$ cat src/rtl/coin_sense_encoder.sv
// Coin chute front end: synchronises and debounces the nickel/dime sensor lines and
// emits one-cycle coin codes or reject pulses, with saturating per-denomination counts.
module coin_sense_encoder #(
  parameter int DEBOUNCE_CYCLES = 4,
  parameter int RELEASE_CYCLES  = 4,
  parameter int CNT_W           = 8
) (
  input  logic             clk,
  input  logic             reset,
  input  logic             nickel_sense,
  input  logic             dime_sense,
  input  logic             inhibit,
  output logic [1:0]       coin,
  output logic             reject,
  output logic             busy,
  output logic [CNT_W-1:0] nickel_count,
  output logic [CNT_W-1:0] dime_count
);

  localparam int DW = $clog2(DEBOUNCE_CYCLES + 1);
  localparam int RW = $clog2(RELEASE_CYCLES + 1);
  localparam logic [DW-1:0]    DEB_LAST = DW'(DEBOUNCE_CYCLES - 1);
  localparam logic [RW-1:0]    REL_LAST = RW'(RELEASE_CYCLES - 1);
  localparam logic [CNT_W-1:0] CNT_MAX  = {CNT_W{1'b1}};

  typedef enum logic [2:0] {
    IDLE,
    QUALIFY,
    EMIT,
    REJECT,
    RELEASE
  } state_t;

  state_t state, next_state;

  logic [1:0]    n_sync, d_sync;
  logic          s_n, s_d;
  logic          den_dime, next_den_dime;
  logic [DW-1:0] deb_cnt, next_deb_cnt;
  logic [RW-1:0] rel_cnt, next_rel_cnt;
  logic          latched_line, other_line;

  // Two-flop synchronisers; only the second stage is ever observed.
  always_ff @(posedge clk) begin
    if (reset) begin
      n_sync <= 2'b00;
      d_sync <= 2'b00;
    end else begin
      n_sync <= {n_sync[0], nickel_sense};
      d_sync <= {d_sync[0], dime_sense};
    end
  end

  assign s_n = n_sync[1];
  assign s_d = d_sync[1];

  assign latched_line = den_dime ? s_d : s_n;
  assign other_line   = den_dime ? s_n : s_d;

  always_ff @(posedge clk) begin
    if (reset) begin
      state    <= IDLE;
      den_dime <= 1'b0;
      deb_cnt  <= '0;
      rel_cnt  <= '0;
    end else begin
      state    <= next_state;
      den_dime <= next_den_dime;
      deb_cnt  <= next_deb_cnt;
      rel_cnt  <= next_rel_cnt;
    end
  end

  always_comb begin
    next_state    = state;
    next_den_dime = den_dime;
    next_deb_cnt  = deb_cnt;
    next_rel_cnt  = rel_cnt;
    unique case (state)
      IDLE: begin
        if (s_n && s_d) begin
          next_state = REJECT;
        end else if (s_n ^ s_d) begin
          next_state    = QUALIFY;
          next_den_dime = s_d;
          next_deb_cnt  = DW'(1);
        end
      end
      QUALIFY: begin
        if (s_n && s_d) begin
          next_state = REJECT;
        end else if (!latched_line && !other_line) begin
          next_state = IDLE;
        end else if (!latched_line) begin
          next_state = REJECT;
        end else if (deb_cnt == DEB_LAST) begin
          // inhibit only matters on this single decision edge
          next_state = inhibit ? REJECT : EMIT;
        end else begin
          next_deb_cnt = deb_cnt + DW'(1);
        end
      end
      EMIT, REJECT: begin
        next_state   = RELEASE;
        next_rel_cnt = '0;
      end
      RELEASE: begin
        // A coin still in the chute keeps us here, so it can never count twice
        if (s_n || s_d) begin
          next_rel_cnt = '0;
        end else if (rel_cnt == REL_LAST) begin
          next_state   = IDLE;
          next_rel_cnt = '0;
        end else begin
          next_rel_cnt = rel_cnt + RW'(1);
        end
      end
      default: next_state = IDLE;
    endcase
  end

  // Registered outputs decoded from the next state, so pulses line up with EMIT/REJECT
  always_ff @(posedge clk) begin
    if (reset) begin
      coin         <= 2'b00;
      reject       <= 1'b0;
      nickel_count <= '0;
      dime_count   <= '0;
    end else begin
      coin   <= (next_state == EMIT) ? (next_den_dime ? 2'b10 : 2'b01) : 2'b00;
      reject <= (next_state == REJECT);
      if (next_state == EMIT) begin
        if (next_den_dime) begin
          if (dime_count != CNT_MAX) dime_count <= dime_count + CNT_W'(1);
        end else begin
          if (nickel_count != CNT_MAX) nickel_count <= nickel_count + CNT_W'(1);
        end
      end
    end
  end

  assign busy = (state != IDLE);

endmodule

$ cat config.mk
export PLATFORM = asap7
export DESIGN_NAME = coin_sense_encoder
export DESIGN_NICKNAME = d
export VERILOG_FILES = /design/src/rtl/coin_sense_encoder.sv
export SDC_FILE = /design/constraint.sdc
export NUM_CORES = 1
export LEC_CHECK = 0
export ABC_CLOCK_PERIOD_IN_PS = 360
export BUFFER_PORTS_ARGS = -buffer_cell BUFx2_ASAP7_75t_R
export CAP_MARGIN = 15
export CORE_MARGIN = 0.5
export CORE_UTILIZATION = 57
export CORNER = TC
export CTS_CLUSTER_DIAMETER = 20
export CTS_CLUSTER_SIZE = 16
export DETAILED_ROUTE_END_ITERATION = 10
export PLACE_DENSITY = 0.81
export SLEW_MARGIN = 20
export SYNTH_ARGS = -nofsm -noshare
export SYNTH_HDL_FRONTEND = slang
export SYNTH_SLANG_ARGS = --single-unit
$ cat constraint.sdc
# times in ps, capacitances in fF
create_clock -name clk -period 360 [get_ports clk]
set_input_delay 72 -clock clk [delete_from_list [all_inputs] [get_ports clk]]
set_output_delay 72 -clock clk [all_outputs]
set_load 1 [all_outputs]
==> results of run 1 <==
-- registers in the layout (all words and copies together) (netlist names) --
name          flops
dime_count        8
nickel_count      8
deb_cnt           3
rel_cnt           3
state             3
coin              2
d_sync            2
n_sync            2
den_dime          1
reject            1
-- kinds of logic (layout without fill, tap and decap cells) --
logic type | count (synthesis) | count (layout) | share of synthesized area
compound gates | 47 | 47 | 0.242
xor+xnor | 1 | 1 | 0.00693
buf+inv | 34 | 60 | 0.0781
flops | 33 | 33 | 0.416
simple gates | 62 | 62 | 0.257
-- synthesized netlist by cell type, types with 3 or more instances --
master	n	area, sq um
AOI211x1	3	0.525
OR3x1	11	0.962
AOI21x1	5	0.583
DFFHQNx1	33	9.62
NOR2x1	9	0.787
OR4x1	3	0.306
AND4x1	3	0.306
OA21x2	7	0.714
BUFx2	4	0.292
AND3x1	10	0.875
AO21x1	5	0.437
INVx1	28	1.22
OR2x2	6	0.525
NAND2x1	4	0.350
OA211x2	9	1.05
AND2x2	9	0.787
OAI21x1	12	1.40
-- worst paths after layout --
path | cells after the start | from | slack (ps) | endpoint
hold / removal | 2 | dime_sense | 37 | d_sync[0]$_SDFF_PP0_
setup / recovery | 6 | state[1]$_SDFF_PP0_ | 47 | dime_count[7]$_SDFFE_PP0P_
hold reg to reg | 1 | d_sync[0]$_SDFF_PP0_ | 46 | d_sync[1]$_SDFF_PP0_
setup reg to reg | 6 | state[1]$_SDFF_PP0_ | 47 | dime_count[7]$_SDFFE_PP0P_
-- cell type report --
class                      count  area (sq um)
timing repair buffer          25          1.84
sequential                    33          9.62
tap                           46          1.34
clock buffer                   7         0.554
multi-input combinational    110          11.7
inverter                      28          1.22
fill                         212          12.9
-- layer usage --
layer / global-route usage / routed length, um / vias to the layer above / share of wire
M2: 0.206 / 138 / 805 / 0.39
M5: 0.0453 / 13 / 0 / 0.036
M1: - / - / 655 / -
M4: 0.0339 / 31 / 16 / 0.087
M7: 0 / 0 / - / 0
M6: 0 / 0 / 0 / 0
M3: 0.173 / 174 / 74 / 0.49
-- through the flow --
stage	instance area, sq um	hold WS, ps
final	26.3	36.9
after global routing	26.3	31.6
after CTS	26.3	35.2
after detailed placement	25.7	49.4
after global placement	25.7	49.3
after floorplan	23.1	48.9
-- power by group through the flow --
stage | registers [mW] | logic (mW) | clock network (mW)
after global placement | 0.117 | 0.0157 | 0
after detailed placement | 0.117 | 0.0159 | 0
after global routing | 0.112 | 0.0166 | 0.0603
final | 0.112 | 0.0158 | 0.0566
after CTS | 0.112 | 0.0159 | 0.0568
after floorplan | 0.116 | 0.0145 | 0
==> qor.yml, run 1 <==
cts_buffer_depth: 2
tightest_slew_ps: 79.4
internal_power_uw: 139
port_buffers: 24
final_cell_mix: "DFFHQNx1 (33), BUFx2 (30), INVx1 (28)"
dr.pass1.iters: 2
hold_class: "primary input to flop"
combPwrFrac: 0.086
ys.flop_type: "DFFHQNx1"
place_congestion: 0.512
via_per_inst: 6.22
syn_nets: 182
ys_seq_area_frac: 0.416
cp_max_fo: 13
crit_path_frequent_cell: "OR3x1"
grt_pass1_wl_um: 601
sequentialPowerShare: 0.607
synth_cells: 177
critPathArrivalTime_ps: 349
cp.buffers_inverters: 0
place_inst: 242
slew_headroom: 0.752
io_pins: 25
dieHeight_um: 7.37
power.density_mw_per_mm2: 7010
clock_sinks: 33
critPathKind: "flop to flop"
clock-skew-final_ps: 4.66
period_needed_ps: 313
htreeDepth: 2
clk_latency_ps: 51
grt_usage: 0.0927
synth_cell_types: 30
cap_violations: 0
cts_resized: 0
critPathMaxStageDelay_ps: 85
start_kind: "flop"
crit_chain: "NAND2x2 > OR3x1 > OA22x2 > OR4x2 > OR3x1 > AOI21x1"
die-area_sq_um: 54.3
place_hpwl_um: 273
power_leakage_nw: 23.8
syn_to_final_growth_pct: 13.6
maxSlewViolCount: 0
final_common_cell: "DFFHQNx1"
grt_pass1_vias: 1487
finalWirelength_um: 357
finalCoreUtilization: 0.670
drtIter0Drc: 34
ir_drop_uv: 2440
fin_tns_setup_ps: 0
finalSetupViolCount: 0
timing.fmax_ghz: 3.19
rows: 23
clockRootBuffer: "BUFx2"
cts_tree: "built"
slowest_stage: "DFFHQNx1"
place_ws_ps: 48.9
diodes: 0
cp_top_family: "simple AND/OR/NAND/NOR gates"
p_switching_uw: 45.7
period_share: 0.869
vias: 1550
netSwitchingFraction: 0.248
die_w_um: 7.37
layout-drive-gt1-share: 0.345
fin_nets: 208
rsz0062_at_grt: "false"
cts_buffers: 5
cts_setup_buffers: 0
total_power_uw: 184
initial_core_util: 0.590
cts.clk_slew.worst_paths_ps: 30
worstPathRequired_ps: 396
yosysWarnings: 1
hold_viol: 0
finalNonFillerCells: 249
ant_nets: 0
drc: 0
syn_area_sq_um: 23.1
grt-ovfl-total: 0
design.core.area_sq_um: 39.2
end_kind: "flop"
wl_per_cell_um: 1.43
yosys_register_bits: 33
clockPowerShare: 0.307
setup_ws_ps: 47.0
synthArstFlopShare: 0
status: "finished, final reports clean"
syn_avg_cell_area_sq_um: 0.131
grt_max_degree: 23
cts-hold-fix-buffers: 0
Note: power is estimated with default switching activity, not from simulation.
==> inputs of run 2 (changes only) <==
- REMOVE_ABC_BUFFERS: not set -> 1
==> qor.yml, run 2 (same netlist as run 1, synthesis figures left out) <==
cp_top_family: "simple AND/OR/NAND/NOR gates"
period_needed_ps: 316  # +2.82 ps
ant_nets: 0  # unchanged
power.density_mw_per_mm2: 7000  # -0.26%
rows: 23  # unchanged
design.core.area_sq_um: 39.2  # unchanged
crit_path_frequent_cell: "OR3x1"
critPathArrivalTime_ps: 351  # +2 ps
wl_per_cell_um: 1.42  # -1.1%
n_fill_cell: 209  # -1.4%
p_switching_uw: 45.2  # -1.1%
cap_violations: 0  # unchanged
start_kind: "flop"
place_inst: 242  # unchanged
drtIter0Drc: 10  # -71%
cts_buffer_depth: 2  # unchanged
sequentialPowerShare: 0.609  # +0.002
clockRootBuffer: "BUFx2"
drc: 0  # unchanged
io_pins: 25  # unchanged
status: "finished, final reports clean"
maxSlewViolCount: 0  # unchanged
vias: 1557  # +0.45%
finalCoreUtilization: 0.670  # unchanged
cts_tree: "built"
internal_power_uw: 139  # about the same
wl_m4_um: 26  # -16%
clock-skew-final_ps: 4.95  # +0.299 ps
final_common_cell: "DFFHQNx1"
clk_latency_ps: 51  # about the same
grt_pass1_wl_um: 621  # +3.3%
dpl_cell_area_sq_um: 25.7  # unchanged
fin_tns_setup_ps: 0  # unchanged
layout-drive-gt1-share: 0.345  # unchanged
cp_max_fo: 13  # unchanged
via_per_inst: 6.25  # +0.45%
syn_to_final_growth_pct: 13.6  # unchanged
tightest_slew_ps: 76.7  # -2.75 ps
cts-hold-fix-buffers: 0  # unchanged
rsz0062_at_grt: "false"
critPathMaxStageDelay_ps: 85  # about the same
cp.buffers_inverters: 0  # unchanged
grt_pass1_vias: 1557  # +4.7%
power_leakage_nw: 23.8  # unchanged
combPwrFrac: 0.086  # about the same
dieHeight_um: 7.37  # unchanged
place_hpwl_um: 263  # -3.7%
finalNonFillerCells: 249  # unchanged
reg_top3: "dime_count (8), nickel_count (8)"
die-area_sq_um: 54.3  # unchanged
register_area_sq_um: 9.62  # unchanged
slew_headroom: 0.760  # +0.00858
wl_m2_um: 141  # +2.2%
grt-ovfl-total: 0  # unchanged
dr.pass1.iters: 2  # unchanged
clock_sinks: 33  # unchanged
cts_buffers: 5  # unchanged
port_buffers: 24  # unchanged
hold_class: "primary input to flop"
crit_chain: "NAND2x2 > OR3x1 > OA22x2 > OR4x2 > OR3x1 > AOI21x1"
worst_hold_slack_ps: 37.5  # +0.541 ps
wl_m3_um: 172  # -1.1%
initial_core_util: 0.590  # unchanged
period_share: 0.877  # +0.00784
finalWirelength_um: 353  # -1.1%
place_congestion: 0.488  # -4.6%
worstPathRequired_ps: 396  # about the same
final_cell_area_sq_um: 26.3  # unchanged
finalSetupViolCount: 0  # unchanged
diodes: 0  # unchanged
slowest_stage: "DFFHQNx1"
htreeDepth: 2  # unchanged
fin_nets: 208  # unchanged
cts_resized: 0  # unchanged
cts.clk_slew.worst_paths_ps: 30  # about the same
multi_input_area_sq_um: 11.7  # unchanged
ir_drop_uv: 2350  # -3.6%
final_cell_mix: "DFFHQNx1 (33), BUFx2 (30), INVx1 (28)"
timing.fmax_ghz: 3.17  # -0.89%
grt_max_degree: 23  # unchanged
die_w_um: 7.37  # unchanged
grt_usage: 0.0922  # -0.000553
hold_viol: 0  # unchanged
cts_setup_buffers: 0  # unchanged
netSwitchingFraction: 0.246  # -0.00199
critPathKind: "flop to flop"
clockPowerShare: 0.305  # -0.002
end_kind: "flop"
[run 2: cell counts in the layout (fill, tap and decap cells not counted)]
Identical to the previous run, type by type.
[run 2: final timing paths]
check / cells after the start / to / startpoint / slack (ps)
setup / recovery: 6 / dime_count[7]$_SDFFE_PP0P_ / state[1]$_SDFF_PP0_ / 44
hold / removal: 2 / n_sync[0]$_SDFF_PP0_ / nickel_sense / 37
setup reg to reg: 6 / dime_count[7]$_SDFFE_PP0P_ / state[1]$_SDFF_PP0_ / 44
hold reg to reg: 1 / d_sync[1]$_SDFF_PP0_ / d_sync[0]$_SDFF_PP0_ / 49
[run 2: layer usage]
layer,up-vias,track usage,share of wire
M4,22,0.0355,0.074
M3,73,0.178,0.49
M1,655,-,-
M7,-,0,0
M6,0,0,0
M5,0,0.0359,0.037
M2,807,0.203,0.40
[run 2: worst reg2reg max path, delay by kind of cell, from the launching register on]
| kind | cells | stage delay [ps] |
|---|---|---|
| simple gates | 4 | 172 |
| flops | 1 | 85 |
| compound gates | 2 | 43 |
[run 2: power by group through the flow]
stage	Sequential [mW]	Combinational, mW	Clock [mW]
after CTS	0.112	0.0159	0.0568
final	0.112	0.0158	0.0561
after floorplan	0.117	0.0125	0
after detailed placement	0.117	0.0159	0
after global placement	0.117	0.0156	0
after global routing	0.112	0.0167	0.0600
[run 2: cell type report]
type,count,area share
tap,46,0.0510
clock buffer,7,0.0211
timing repair buffer,25,0.0699
multi-input combinational,110,0.445
inverter,28,0.0466
sequential,33,0.366
[run 2: per-stage QoR]
step | worst slack [ps] | total power, mW
2_1_floorplan | 60.8 | 0.129
3_3_place_gp | 53.5 | 0.132
3_5_place_dp | 48.8 | 0.133
4_1_cts | 46.5 | 0.185
5_1_grt | 36.3 | 0.189
6_report | 44.2 | 0.184
